## src/rtl/mem_pingpong_arb.sv

```systemverilog
// rtl/mem_pingpong_arb.sv - ping-pong block arbiter between a writer and a reader
//
// Purpose:
//   Arbitrates single-word accesses from a writer (deserializer side) and a
//   reader (serializer side) onto two memory blocks used as a ping-pong
//   buffer. The writer fills one block while the reader drains the other.
//   The blocks exchange roles when the fill block is complete and the drain
//   block is empty.
//
// Ports:
//   clk        in   1   single clock, rising edge
//   rst        in   1   synchronous active-high reset
//   wr_req     in   1   writer requests one access this cycle
//   wr_gnt     out  1   combinational write grant
//   rd_req     in   1   reader requests one access this cycle
//   rd_gnt     out  1   combinational read grant
//   memoryena  out  2   registered command: bit1 block (0=block1, 1=block2), bit0 1=write
//   mem_act    out  1   registered; memoryena/addr carry a live access
//   addr       out  AW  registered word address of the live access
//   bank_swap  out  1   registered one-cycle pulse when the blocks exchange roles
//   fill_bank  out  1   current fill block (0=block1, 1=block2)
//
// Optional feature:
//   MEM_ARB_ROUND_ROBIN_EN - when defined, write/read contention alternates
//   between the two sides; otherwise the writer always wins contention.

module mem_pingpong_arb #(
  parameter int DEPTH = 16,
  parameter int AW    = 4
) (
  input  logic          clk,
  input  logic          rst,
  input  logic          wr_req,
  output logic          wr_gnt,
  input  logic          rd_req,
  output logic          rd_gnt,
  output logic [1:0]    memoryena,
  output logic          mem_act,
  output logic [AW-1:0] addr,
  output logic          bank_swap,
  output logic          fill_bank
);

  // S_FILL: drain block empty, S_BOTH: both active, S_FULL: fill block complete
  typedef enum logic [1:0] {
    S_FILL = 2'd0,
    S_BOTH = 2'd1,
    S_FULL = 2'd2
  } state_t;

  localparam logic [AW-1:0] LAST = AW'(DEPTH - 1);

  state_t        state_q, state_d;
  logic [AW-1:0] wr_cnt_q, wr_cnt_d;
  logic [AW-1:0] rd_cnt_q, rd_cnt_d;
  logic          fill_bank_q, fill_bank_d;
  logic          bank_swap_q, bank_swap_d;
  logic [1:0]    ena_q, ena_d;
  logic [AW-1:0] addr_q, addr_d;
  logic          act_q, act_d;
  logic          wr_elig, rd_elig, contend;

`ifdef MEM_ARB_ROUND_ROBIN_EN
  // 1 = the reader won the most recent contention
  logic          last_rd_q, last_rd_d;
`endif

  // Grant logic
  always_comb begin
    wr_elig = (state_q != S_FULL);
    rd_elig = (state_q != S_FILL);
    contend = wr_req && rd_req && wr_elig && rd_elig;
    wr_gnt  = 1'b0;
    rd_gnt  = 1'b0;
    if (!rst) begin
      if (contend) begin
`ifdef MEM_ARB_ROUND_ROBIN_EN
        if (last_rd_q) begin
          wr_gnt = 1'b1;
        end else begin
          rd_gnt = 1'b1;
        end
`else
        wr_gnt = 1'b1;
`endif
      end else begin
        wr_gnt = wr_req && wr_elig;
        rd_gnt = rd_req && rd_elig;
      end
    end
  end

  // Next-state, counters and registered memory command
  always_comb begin
    state_d     = state_q;
    wr_cnt_d    = wr_cnt_q;
    rd_cnt_d    = rd_cnt_q;
    fill_bank_d = fill_bank_q;
    bank_swap_d = 1'b0;
    ena_d       = ena_q;
    addr_d      = addr_q;
    act_d       = wr_gnt || rd_gnt;

    if (wr_gnt) begin
      ena_d  = {fill_bank_q, 1'b1};
      addr_d = wr_cnt_q;
      if (wr_cnt_q == LAST) begin
        if (state_q == S_FILL) begin
          // Drain block is empty: hand the full block straight to the reader
          state_d     = S_BOTH;
          fill_bank_d = ~fill_bank_q;
          wr_cnt_d    = '0;
          rd_cnt_d    = '0;
          bank_swap_d = 1'b1;
        end else begin
          // Reader still busy: park the writer, wr_cnt stays at LAST
          state_d = S_FULL;
        end
      end else begin
        wr_cnt_d = wr_cnt_q + 1'b1;
      end
    end

    if (rd_gnt) begin
      ena_d  = {~fill_bank_q, 1'b0};
      addr_d = rd_cnt_q;
      if (rd_cnt_q == LAST) begin
        rd_cnt_d = '0;
        if (state_q == S_FULL) begin
          state_d     = S_BOTH;
          fill_bank_d = ~fill_bank_q;
          wr_cnt_d    = '0;
          bank_swap_d = 1'b1;
        end else begin
          state_d = S_FILL;
        end
      end else begin
        rd_cnt_d = rd_cnt_q + 1'b1;
      end
    end

`ifdef MEM_ARB_ROUND_ROBIN_EN
    last_rd_d = last_rd_q;
    if (contend && !rst) begin
      last_rd_d = rd_gnt;
    end
`endif
  end

  always_ff @(posedge clk) begin
    if (rst) begin
      state_q     <= S_FILL;
      wr_cnt_q    <= '0;
      rd_cnt_q    <= '0;
      fill_bank_q <= 1'b0;
      bank_swap_q <= 1'b0;
      ena_q       <= 2'b00;
      addr_q      <= '0;
      act_q       <= 1'b0;
`ifdef MEM_ARB_ROUND_ROBIN_EN
      last_rd_q   <= 1'b1;
`endif
    end else begin
      state_q     <= state_d;
      wr_cnt_q    <= wr_cnt_d;
      rd_cnt_q    <= rd_cnt_d;
      fill_bank_q <= fill_bank_d;
      bank_swap_q <= bank_swap_d;
      ena_q       <= ena_d;
      addr_q      <= addr_d;
      act_q       <= act_d;
`ifdef MEM_ARB_ROUND_ROBIN_EN
      last_rd_q   <= last_rd_d;
`endif
    end
  end

  assign memoryena = ena_q;
  assign mem_act   = act_q;
  assign addr      = addr_q;
  assign bank_swap = bank_swap_q;
  assign fill_bank = fill_bank_q;

endmodule

```

## config.mk

```make
export PLATFORM = ihp-sg13g2
export DESIGN_NAME = mem_pingpong_arb
export DESIGN_NICKNAME = d
export VERILOG_FILES = /design/src/rtl/mem_pingpong_arb.sv
export SDC_FILE = /design/constraint.sdc
export NUM_CORES = 1
export LEC_CHECK = 0
export ABC_AREA = 1
export BUFFER_PORTS_ARGS = -buffer_cell sg13g2_buf_2
export CAP_MARGIN = 20
export CORE_AREA = 30 30 93 96
export DETAILED_ROUTE_END_ITERATION = 6
export DIE_AREA = 0 0 123 126
export GPL_TIMING_DRIVEN = 0
export PLACE_DENSITY = 0.67
export SYNTH_ARGS = -nofsm -noshare
export SYNTH_HDL_FRONTEND = slang
export SYNTH_SLANG_ARGS = --single-unit
```

## constraint.sdc

```tcl
create_clock -name clk -period 1 [get_ports clk]
set_clock_uncertainty 0.2 [all_clocks]
set_input_delay 0.15 -clock clk [delete_from_list [all_inputs] [get_ports clk]]
set_output_delay 0.15 -clock clk [all_outputs]
set_load 0.02 [all_outputs]
```

==> results of run 1 <==
## power by group
part,internal [mW],switching (mW),total (mW)
combinational,0.0495,0.0581,0.108
clock,0.125,0.171,0.296
sequential,1.04,0.00772,1.05
## cell families (layout without fill, tap and decap cells)
kind of cell / count (synthesis) / count (layout) / synth area share [%]
flip-flops: 19 / 19 / 52.19
XOR/XNOR: 3 / 3 / 2.442
buffers and inverters: 22 / 77 / 7.732
AND/OR/NAND/NOR: 52 / 52 / 24.92
AO/OA/AOI/OAI: 24 / 24 / 12.31
other: 1 / 19 / 0.4069
## stage by stage
stage / utilization [%] / cell area [um^2] / hold WS, ns / std cells
4_1_cts: 62.94 / 2524 / 0.03756 / 188
3_5_place_dp: 51.76 / 2076 / 0.09201 / 155
5_1_grt: 69.28 / 2778 / 0.06151 / 194
3_3_place_gp: 51.22 / 2054 / 0.08882 / 152
6_report: 69.28 / 2778 / 0.06255 / 194
2_1_floorplan: - / 1936 / 0.07601 / 139
## layer usage
layer	vias up	share of wire (%)
Metal4	0	7.2
Metal1	527	-
Metal3	37	40
Metal2	410	53
Metal5	-	0
## cells in the mapped netlist
master	number
buf_4	1
nor2b_1	3
buf_2	1
inv_1	19
nand2_2	5
a21oi_1	15
dfrbpq_1	19
tiehi	1
nand2_1	21
xnor2_1	2
nand3_1	7
inv_4	1
nor3_1	4
o21ai_1	8
nor3_2	1
nand2b_1	2
nor2_2	3
a22oi_1	1
nor2_1	6
xor2_1	1
## timing repair
item	in CTS	in global routing
setup buffers	24	13
pin swaps	8	8
setup endpoints to repair	20	21
gates resized for setup	23	31
endpoints found under the hold margin	2	0
hold buffers	1	0
## state kept, by name (all words and copies together) (netlist names)
name / cells
bank_swap: 1
addr: 4
mem_act: 1
rd_cnt_q: 4
fill_bank: 1
memoryena: 2
state_q: 2
wr_cnt_q: 4
## worst max-delay path: cells and delay by family (launching register included)
family | cells | cell delay [ns]
flops | 1 | 0.22
buf+inv | 3 | 0.27
simple gates | 7 | 0.54
## how the worst max path moves through the flow
stage          cells after the start       start         to
6_report                          10  state_q[1]  fill_bank
5_1_grt                           10  state_q[1]  fill_bank
4_1_cts                            6  state_q[0]     rd_gnt
3_5_place_dp                      10         rst    addr[2]
3_3_place_gp                       8  state_q[0]  fill_bank
2_1_floorplan                      8  state_q[0]  fill_bank
## area by class of cell
cell class | instances | area share [%]
Sequential cell | 19 | 33.70
Multi-Input combinational cell | 79 | 29.59
Timing Repair Buffer | 47 | 23.51
Tie cell | 19 | 4.964
Inverter | 20 | 4.507
Clock buffer | 7 | 2.155
Buffer | 2 | 1.372
Clock inverter | 1 | 0.1960
==> qor.csv, run 1 <==
stage;metric;value;unit
outcome;outcome;finished with violations;
outcome;failed_checks;negative setup slack;
clock_tree;htree_levels;2;
clock_tree;clock_latency;0.20;ns
yosys;ys_seq_area_share;52.19;%
critical_path;crit_chain;nor2_2, inv_2, nand2_2, nor2_2, buf_8, nand3_1, buf_1, nand2_2, nand2_2, nor2b_2;
clock_tree;clockBufferDepth;2;
yosys;yosysUniqueCellTypes;20;
critical_path;cpMostUsedCell;nand2_2;
detailed_routing;ant_nets;0;
critical_path;cp_max_fo;4;
placement;portBuffers;13;
yosys;netlist_area;0.001784;mm^2
floorplan;initial_core_util;44.48;%
yosys;synth_area_leaders;dfrbpq_1, nand2_1, a21oi_1, inv_1, o21ai_1;
global_route;overflow;0;
critical_path;rr_endpoint;fill_bank;
detailed_routing;wl_metal3;1.636;mm
floorplan;die_w;123;um
global_route;first_global_vias;931;
power_and_ir_drop;power_density;523.7;mW/mm^2
critical_path;worstPathRequired;0.88;ns
critical_path;worst_r2r_path_depth;10;
timing;finalSetupViolCount;21;
detailed_routing;routed_wl;4.132;mm
critical_path;crit_type;register to register;
yosys;ys_seq_elements;19;
clock_tree;cts-buffers-inserted;5;
worst_hold_path;min_path_cells;5;
layout;area_growth;55.75;%
clock_tree;cts-root-buf;buf_2;
yosys;yosysTopAreaCell;dfrbpq_1;
layout;final_cell_mix;buf_2, buf_1, tiehi;
layout;regArea;936.2;um^2
detailed_routing;via_per_inst;5.021;
power_and_ir_drop;power_leakage;97.94;nW
critical_path;critPathLaunchType;register;
power_and_ir_drop;total_power;1.455;mW
timing;setup_slack;-0.3275;ns
detailed_routing;firstDrtPassIters;4;
global_route;grtUsagemetal4;0;%
timing;drv_fanout;0;
floorplan;rows;17;
flow_run;max-cap-violations;0;
timing;finalCriticalPeriod;1.328;ns
global_route;top_usage_layer;Metal2;
timing;max_freq;753.3;MHz
global_route;metal3_usage;5.065;%
layout;layout_commonest_cell;buf_2;
placement;hpwl;2.543;mm
worst_hold_path;hold_path_end;wr_cnt_q[0];
floorplan;core;0.004010;mm^2
yosys;synth_cells;121;
floorplan;nWellTaps;0;
critical_path;critPathArrivalTime;1.21;ns
worst_hold_path;hold_path.class;primary input to register;
layout;antenna_cells;0;
placement;gp_congestion;0.4922;
detailed_routing;post_drt_wl_per_cell;21.30;um
yosys;post_synth.cell_area_avg;14.74;um^2
timing;rsz0062_at_grt;yes;
yosys;synth.top_cell.area_share;52.19;%
clock_tree;tritoncts;done;
layout;multiInputGateArea;821.9;um^2
detailed_routing;initialDrtViolationCount;66;
detailed_routing;metal2Wirelength;2.199;mm
worst_hold_path;hold_start;wr_req;
critical_path;critPathSlowestCell;dfrbpq_2;
placement;dpl_worst_slack;-0.4665;ns
layout;finalNetCount;197;
clock_tree;clock_sinks;19;
detailed_routing;drc;0;
timing;period_share;132.8;%
timing;tightest_slew;0.2201;ns
yosys;yosys_warnings;1;
timing;finalSetupTns;-4.928;ns
global_route;metal2_usage;8.664;%
critical_path;cp-end-kind;register;
floorplan;io-pin-count;15;
layout;layout-drive-gt1-share;39.18;%
power_and_ir_drop;vdd_ir_drop_max;5076;uV
detailed_routing;vias;974;
detailed_routing;dr_wl_metal4;296;um
critical_path;r2r-start;state_q[1];
layout;fillers;204;
critical_path;r2r_slack;-0.33;ns
timing;relSlewSlack;91.22;%
global_route;grt_usage;3.318;%
clock_tree;clkTransAtPathRegs;0.06;ns
timing;finalMaxSlewViolations;0;
floorplan;dieHeight;126;um
critical_path;critPathMaxStageDelay;0.22;ns
global_route;grt_pass1_wl;5.724;mm
floorplan;die-area;0.01550;mm^2
global_route;grt_start_max_net_pins;9;
global_route;antenna_found_initial;0;
timing;hold_violations;0;
No activity file was read; power rests on OpenSTA's default activity.
==> run 2: changes to the inputs <==
--- a/config.mk
+++ b/config.mk
@@ -7,12 +7,12 @@
 export LEC_CHECK = 0
 export ABC_AREA = 1
 export BUFFER_PORTS_ARGS = -buffer_cell sg13g2_buf_2
-export CAP_MARGIN = 20
-export CORE_AREA = 30 30 93 96
+export CAP_MARGIN = 5
+export CORE_MARGIN = 30
+export CORE_UTILIZATION = 40
 export DETAILED_ROUTE_END_ITERATION = 6
-export DIE_AREA = 0 0 123 126
 export GPL_TIMING_DRIVEN = 0
-export PLACE_DENSITY = 0.67
+export PLACE_DENSITY = 0.59
 export SYNTH_ARGS = -nofsm -noshare
 export SYNTH_HDL_FRONTEND = slang
 export SYNTH_SLANG_ARGS = --single-unit
==> run 2 against run 1 <==
Effect of this change: the flow still finishes with violations (negative setup slack); via count up 2.3%; cell count unchanged; final area down 8.8%; core utilization down 9.8 points; first-iteration DRC count up 35%; highest routed layer unchanged.
==> qor.csv, run 2 (synthesis gave the netlist of run 1 again) <==
stage;metric;value;unit
timing;finalMaxSlewViolations;0;
layout;fillers;243;
timing;setup_slack;-0.2247;ns
floorplan;die_w;126.8;um
layout;final_cell_mix;buf_1, tiehi, buf_2;
critical_path;critPathArrivalTime;1.12;ns
flow_run;max-cap-violations;0;
floorplan;die-area;0.01607;mm^2
power_and_ir_drop;vdd_ir_drop_max;7103;uV
clock_tree;clockBufferDepth;2;
timing;rsz0062_at_grt;yes;
layout;layout-drive-gt1-share;30.93;%
critical_path;worstPathRequired;0.89;ns
floorplan;core;0.004257;mm^2
worst_hold_path;hold_path.class;primary input to register;
critical_path;r2r_slack;-0.22;ns
global_route;grt_usage;3.301;%
detailed_routing;vias;996;
worst_hold_path;hold_start;wr_req;
critical_path;r2r-start;state_q[1];
timing;hold_violations;0;
timing;max_freq;816.5;MHz
timing;tightest_slew;0.1963;ns
floorplan;initial_core_util;41.90;%
clock_tree;clock_sinks;19;
layout;layout_commonest_cell;buf_1;
placement;dp.cells;155;
floorplan;rows;17;
placement;portBuffers;13;
clock_tree;clkTransAtPathRegs;0.07;ns
clock_tree;cts-root-buf;buf_2;
worst_hold_path;min_path_cells;5;
power_and_ir_drop;power_density;572.6;mW/mm^2
clock_tree;clock_latency;0.20;ns
critical_path;cp_max_fo;4;
detailed_routing;wl_metal3;1.544;mm
global_route;first_global_vias;955;
clock_tree;cts-buffers-inserted;5;
placement;gp_congestion;0.4875;
floorplan;nWellTaps;0;
clock_tree;tritoncts;done;
global_route;grt_start_max_net_pins;9;
power_and_ir_drop;power_leakage;119.8;nW
global_route;overflow;0;
timing;period_share;122.5;%
outcome;failed_checks;negative setup slack;
layout;finalNetCount;197;
floorplan;io-pin-count;15;
detailed_routing;via_per_inst;5.134;
critical_path;rr_endpoint;wr_cnt_q[0];
layout;fin_cells;194;
global_route;grt_pass1_wl;5.767;mm
placement;placed_area;0.002076;mm^2
timing;finalCriticalPeriod;1.225;ns
layout;fin_area;0.002533;mm^2
global_route;antenna_found_initial;0;
worst_hold_path;hold_path_end;memoryena[0];
detailed_routing;dr_wl_metal4;275;um
timing;drv_fanout;0;
floorplan;dieHeight;126.8;um
detailed_routing;metal2Wirelength;2.074;mm
detailed_routing;post_drt_wl_per_cell;20.07;um
critical_path;critPathLaunchType;register;
critical_path;startpoint;state_q[1];
detailed_routing;ant_nets;0;
critical_path;crit_type;register to register;
detailed_routing;initialDrtViolationCount;89;
detailed_routing;routed_wl;3.894;mm
detailed_routing;firstDrtPassIters;4;
detailed_routing;drc;0;
layout;antenna_cells;0;
placement;hpwl;2.528;mm
timing;relSlewSlack;92.17;%
clock_tree;htree_levels;2;
layout;area_growth;42.01;%
critical_path;worst_r2r_path_depth;8;
outcome;outcome;finished with violations;
critical_path;cp-end-kind;register;
timing;finalSetupViolCount;21;
-- run 2: worst max path at each step --
stage	end	slack (ns)	depth (start not counted)
6_report	wr_cnt_q[0]	-0.22	8
2_1_floorplan	fill_bank	-0.18	8
4_1_cts	rd_gnt	-0.20	6
3_5_place_dp	addr[1]	-0.49	10
5_1_grt	state_q[0]	-0.29	8
3_3_place_gp	fill_bank	-0.27	8
-- run 2: stage by stage --
step                setup slack, ns  hold WS [ns]  power [mW]  TNS, ns  util [%]
finish                      -0.2247       0.05452       1.450   -3.956     59.51
CTS                         -0.2032       0.05200       1.446   -3.356     56.82
global placement            -0.2709       0.09227       1.138   -3.159     48.25
floorplan                   -0.1805       0.07601       1.112   -1.580         -
global route                -0.2938       0.04789       1.502   -5.321     59.51
detailed placement          -0.4923       0.08641       1.140   -6.968     48.76
-- run 2: what timing repair did --
item	in CTS	in global routing
gates resized for setup	23	8
endpoints found under the hold margin	2	0
hold buffers	1	0
pin swaps	8	7
cloned	0	0
setup buffers	22	11
setup endpoints to repair	20	21
-- run 2: layout make-up --
cell class / count / area, um^2 / area share, %
sequential: 19 / 939.9 / 37.11
multi-input combinational: 79 / 785.6 / 31.02
timing repair buffer: 47 / 444.5 / 17.55
tie: 19 / 137.9 / 5.444
inverter: 20 / 121.6 / 4.799
clock buffer: 7 / 59.88 / 2.364
buffer: 2 / 38.10 / 1.504
clock inverter: 1 / 5.443 / 0.2149
-- run 2: critical path: stages (launching register included) --
cell      delay [ns]
dfrbpq_2        0.23
nor2_2          0.05
inv_2           0.04
nand2_2         0.06
nor2_2          0.12
nand3_1         0.19
buf_1           0.12
nand2_2         0.06
nor3_2          0.05
-- run 2: layer usage --
layer,GRT usage (%),vias to the layer above,part of all wire [%]
Metal3,5.118,40,40
Metal5,0,-,0
Metal1,-,522,-
Metal2,8.466,434,53
Metal4,0,0,7.1
-- run 2: where the power goes --
group          internal, mW  switching, mW  total (mW)
clock                 0.125          0.179       0.304
sequential             1.04        0.00740        1.05
combinational        0.0382         0.0572      0.0954
total                  1.21          0.244        1.45
==> run 3: changes to the inputs <==
--- a/config.mk
+++ b/config.mk
@@ -8,11 +8,12 @@
 export ABC_AREA = 1
 export BUFFER_PORTS_ARGS = -buffer_cell sg13g2_buf_2
 export CAP_MARGIN = 5
-export CORE_MARGIN = 30
+export CORE_MARGIN = 24
 export CORE_UTILIZATION = 40
 export DETAILED_ROUTE_END_ITERATION = 6
 export GPL_TIMING_DRIVEN = 0
 export PLACE_DENSITY = 0.59
+export REMOVE_ABC_BUFFERS = 1
 export SYNTH_ARGS = -nofsm -noshare
 export SYNTH_HDL_FRONTEND = slang
 export SYNTH_SLANG_ARGS = --single-unit
==> run 3 against run 2 <==
Effect of this change: the run still ends with negative setup slack unresolved; die area fell by 18%; core utilization is 2.7 points higher; worst hold slack gained 0.031 ns; clock power down 11%; register-to-register slack lost 0.07 ns; sequential share of layout area shrank 2.0 points; cell count up 3.6%; critical path depth increased by 2; clock-buffer cell count fell by 2; non-clock buffer count up 9.
==> qor.csv, run 3 (synthesis gave the netlist of run 1 again) <==
stage;metric;value;unit
power_and_ir_drop;vdd_ir_drop_max;3188;uV
layout;fillers;232;
floorplan;core;0.004287;mm^2
global_route;overflow;0;
timing;rsz0062_at_grt;yes;
floorplan;die-area;0.01317;mm^2
layout;area_growth;49.44;%
layout;fin_cells;201;
power_and_ir_drop;power_density;531.9;mW/mm^2
detailed_routing;vias;1058;
power_and_ir_drop;power_leakage;117.3;nW
clock_tree;tritoncts;done;
floorplan;rows;17;
detailed_routing;post_drt_wl_per_cell;20.39;um
layout;antenna_cells;0;
critical_path;critPathMaxStageDelay;0.22;ns
placement;hpwl;2.450;mm
floorplan;die_w;114.8;um
timing;finalSetupViolCount;21;
worst_hold_path;hold_path.class;primary input to register;
floorplan;initial_core_util;41.60;%
timing;drv_fanout;0;
timing;relSlewSlack;92.14;%
detailed_routing;drc;0;
layout;final_core_util;62.17;%
floorplan;io-pin-count;15;
critical_path;crit_buf_inv;5;
critical_path;cp_max_fo;5;
critical_path;cp_top_family;buffers and inverters;
critical_path;cp-end-kind;register;
timing;finalMaxSlewViolations;0;
critical_path;critPathLaunchType;register;
critical_path;crit_type;register to register;
floorplan;dieHeight;114.8;um
detailed_routing;ant_nets;0;
detailed_routing;routed_wl;4.098;mm
layout;layout-drive-gt1-share;32.34;%
clock_tree;cts-root-buf;buf_2;
clock_tree;clockBufferDepth;2;
timing;period_share;129.8;%
floorplan;nWellTaps;0;
timing;finalSetupTns;-4.766;ns
clock_tree;htree_levels;2;
critical_path;critPathArrivalTime;1.17;ns
global_route;grt_pass1_wl;6.141;mm
clock_tree;clock_latency;0.19;ns
layout;layout_commonest_cell;buf_1;
placement;dp.cells;155;
timing;hold_violations;0;
global_route;antenna_found_initial;0;
placement;portBuffers;14;
clock_tree;clock_sinks;19;
detailed_routing;initialDrtViolationCount;90;
global_route;grt_start_max_net_pins;9;
layout;finalNetCount;206;
timing;finalCriticalPeriod;1.298;ns
timing;setup_slack;-0.2983;ns
detailed_routing;firstDrtPassIters;4;
outcome;outcome;finished with violations;
clock_tree;cts-buffers-inserted;5;
layout;final_cell_mix;buf_1, buf_2, tiehi;
critical_path;crit_chain;nor2_2, inv_2, nand2_2, nor2_2, buf_8, buf_1, buf_8, inv_4, nand3_1, a21oi_2;
critical_path;worstPathRequired;0.87;ns
global_route;first_global_vias;992;
flow_run;max-cap-violations;0;
clock_tree;clkTransAtPathRegs;0.06;ns
critical_path;critPathSlowestCell;dfrbpq_2;
outcome;failed_checks;negative setup slack;
placement;gp_congestion;0.4565;
timing;max_freq;770.2;MHz
timing;tightest_slew;0.1971;ns
global_route;grt_usage;4.450;%
detailed_routing;via_per_inst;5.264;
## run 3: cell types whose count changed in the layout (fill, tap and decap cells not counted), moves of 3 or more
cell / delta
dfrbpq_2: -3
dfrbpq_1: +3
buf_8: +5
buf_2: +4
## run 3: layer usage
| layer | global-route usage (%) | share of wire [%] | wire (um) |
|---|---|---|---|
| Metal2 | 12.48 | 55 | 2242 |
| Metal3 | 6.136 | 37 | 1533 |
| Metal4 | 0 | 7.9 | 323 |
| Metal5 | 0 | 0 | 0 |
## run 3: final cells by class
| cell class | instances | area, um^2 | share of cell area (%) |
|---|---|---|---|
| clock buffers | 5 | 45.36 | 1.702 |
| tie cells | 19 | 137.9 | 5.174 |
| flip-flops and latches | 19 | 934.4 | 35.06 |
| repair buffers | 58 | 629.6 | 23.62 |
| inverters | 20 | 125.2 | 4.697 |
| clock inverters | 1 | 5.443 | 0.2042 |
| multi-input cells | 79 | 787.4 | 29.54 |
## run 3: stage by stage
step / hold slack, ns / power [mW] / area [um^2] / setup WS, ns
floorplan: 0.002717 / 1.107 / 1891 / -0.2848
global placement: 0.09288 / 1.136 / 2018 / -0.4523
detailed placement: 0.09170 / 1.138 / 2047 / -0.4851
CTS: 0.01914 / 1.419 / 2475 / -0.2229
global route: 0.09915 / 1.470 / 2665 / -0.3521
finish: 0.08569 / 1.418 / 2665 / -0.2983
## run 3: power breakdown
group          switching [mW]  total (mW)  internal, mW
clock network           0.169       0.272         0.103
registers             0.00751        1.05          1.04
logic                  0.0566      0.0955        0.0389
## run 3: worst register-to-register path, stage by stage (launching register included)
cell and delay (ns):
dfrbpq_2 0.22, nor2_2 0.09, inv_2 0.05, nand2_2 0.04
nor2_2 0.06, buf_8 0.09, buf_1 0.08, buf_8 0.08
inv_4 0.04, nand3_1 0.12, a21oi_2 0.10
## run 3: worst paths after layout
check,endpoint,slack (ns),cells after the start,start
worst max-delay path,rd_cnt_q[0],-0.30,10,state_q[0]
worst min-delay path,fill_bank,0.09,4,rst
worst max register to register,rd_cnt_q[0],-0.30,10,state_q[0]
worst min register to register,memoryena[0],0.11,2,memoryena[0]
## run 3: repair_timing
item,in CTS,in global routing
pin swaps,10,15
gates cloned,0,0
endpoints found under the setup margin,19,21
gates resized for setup,30,19
hold buffers,1,0
setup buffers,28,14
hold endpoints to repair,1,0
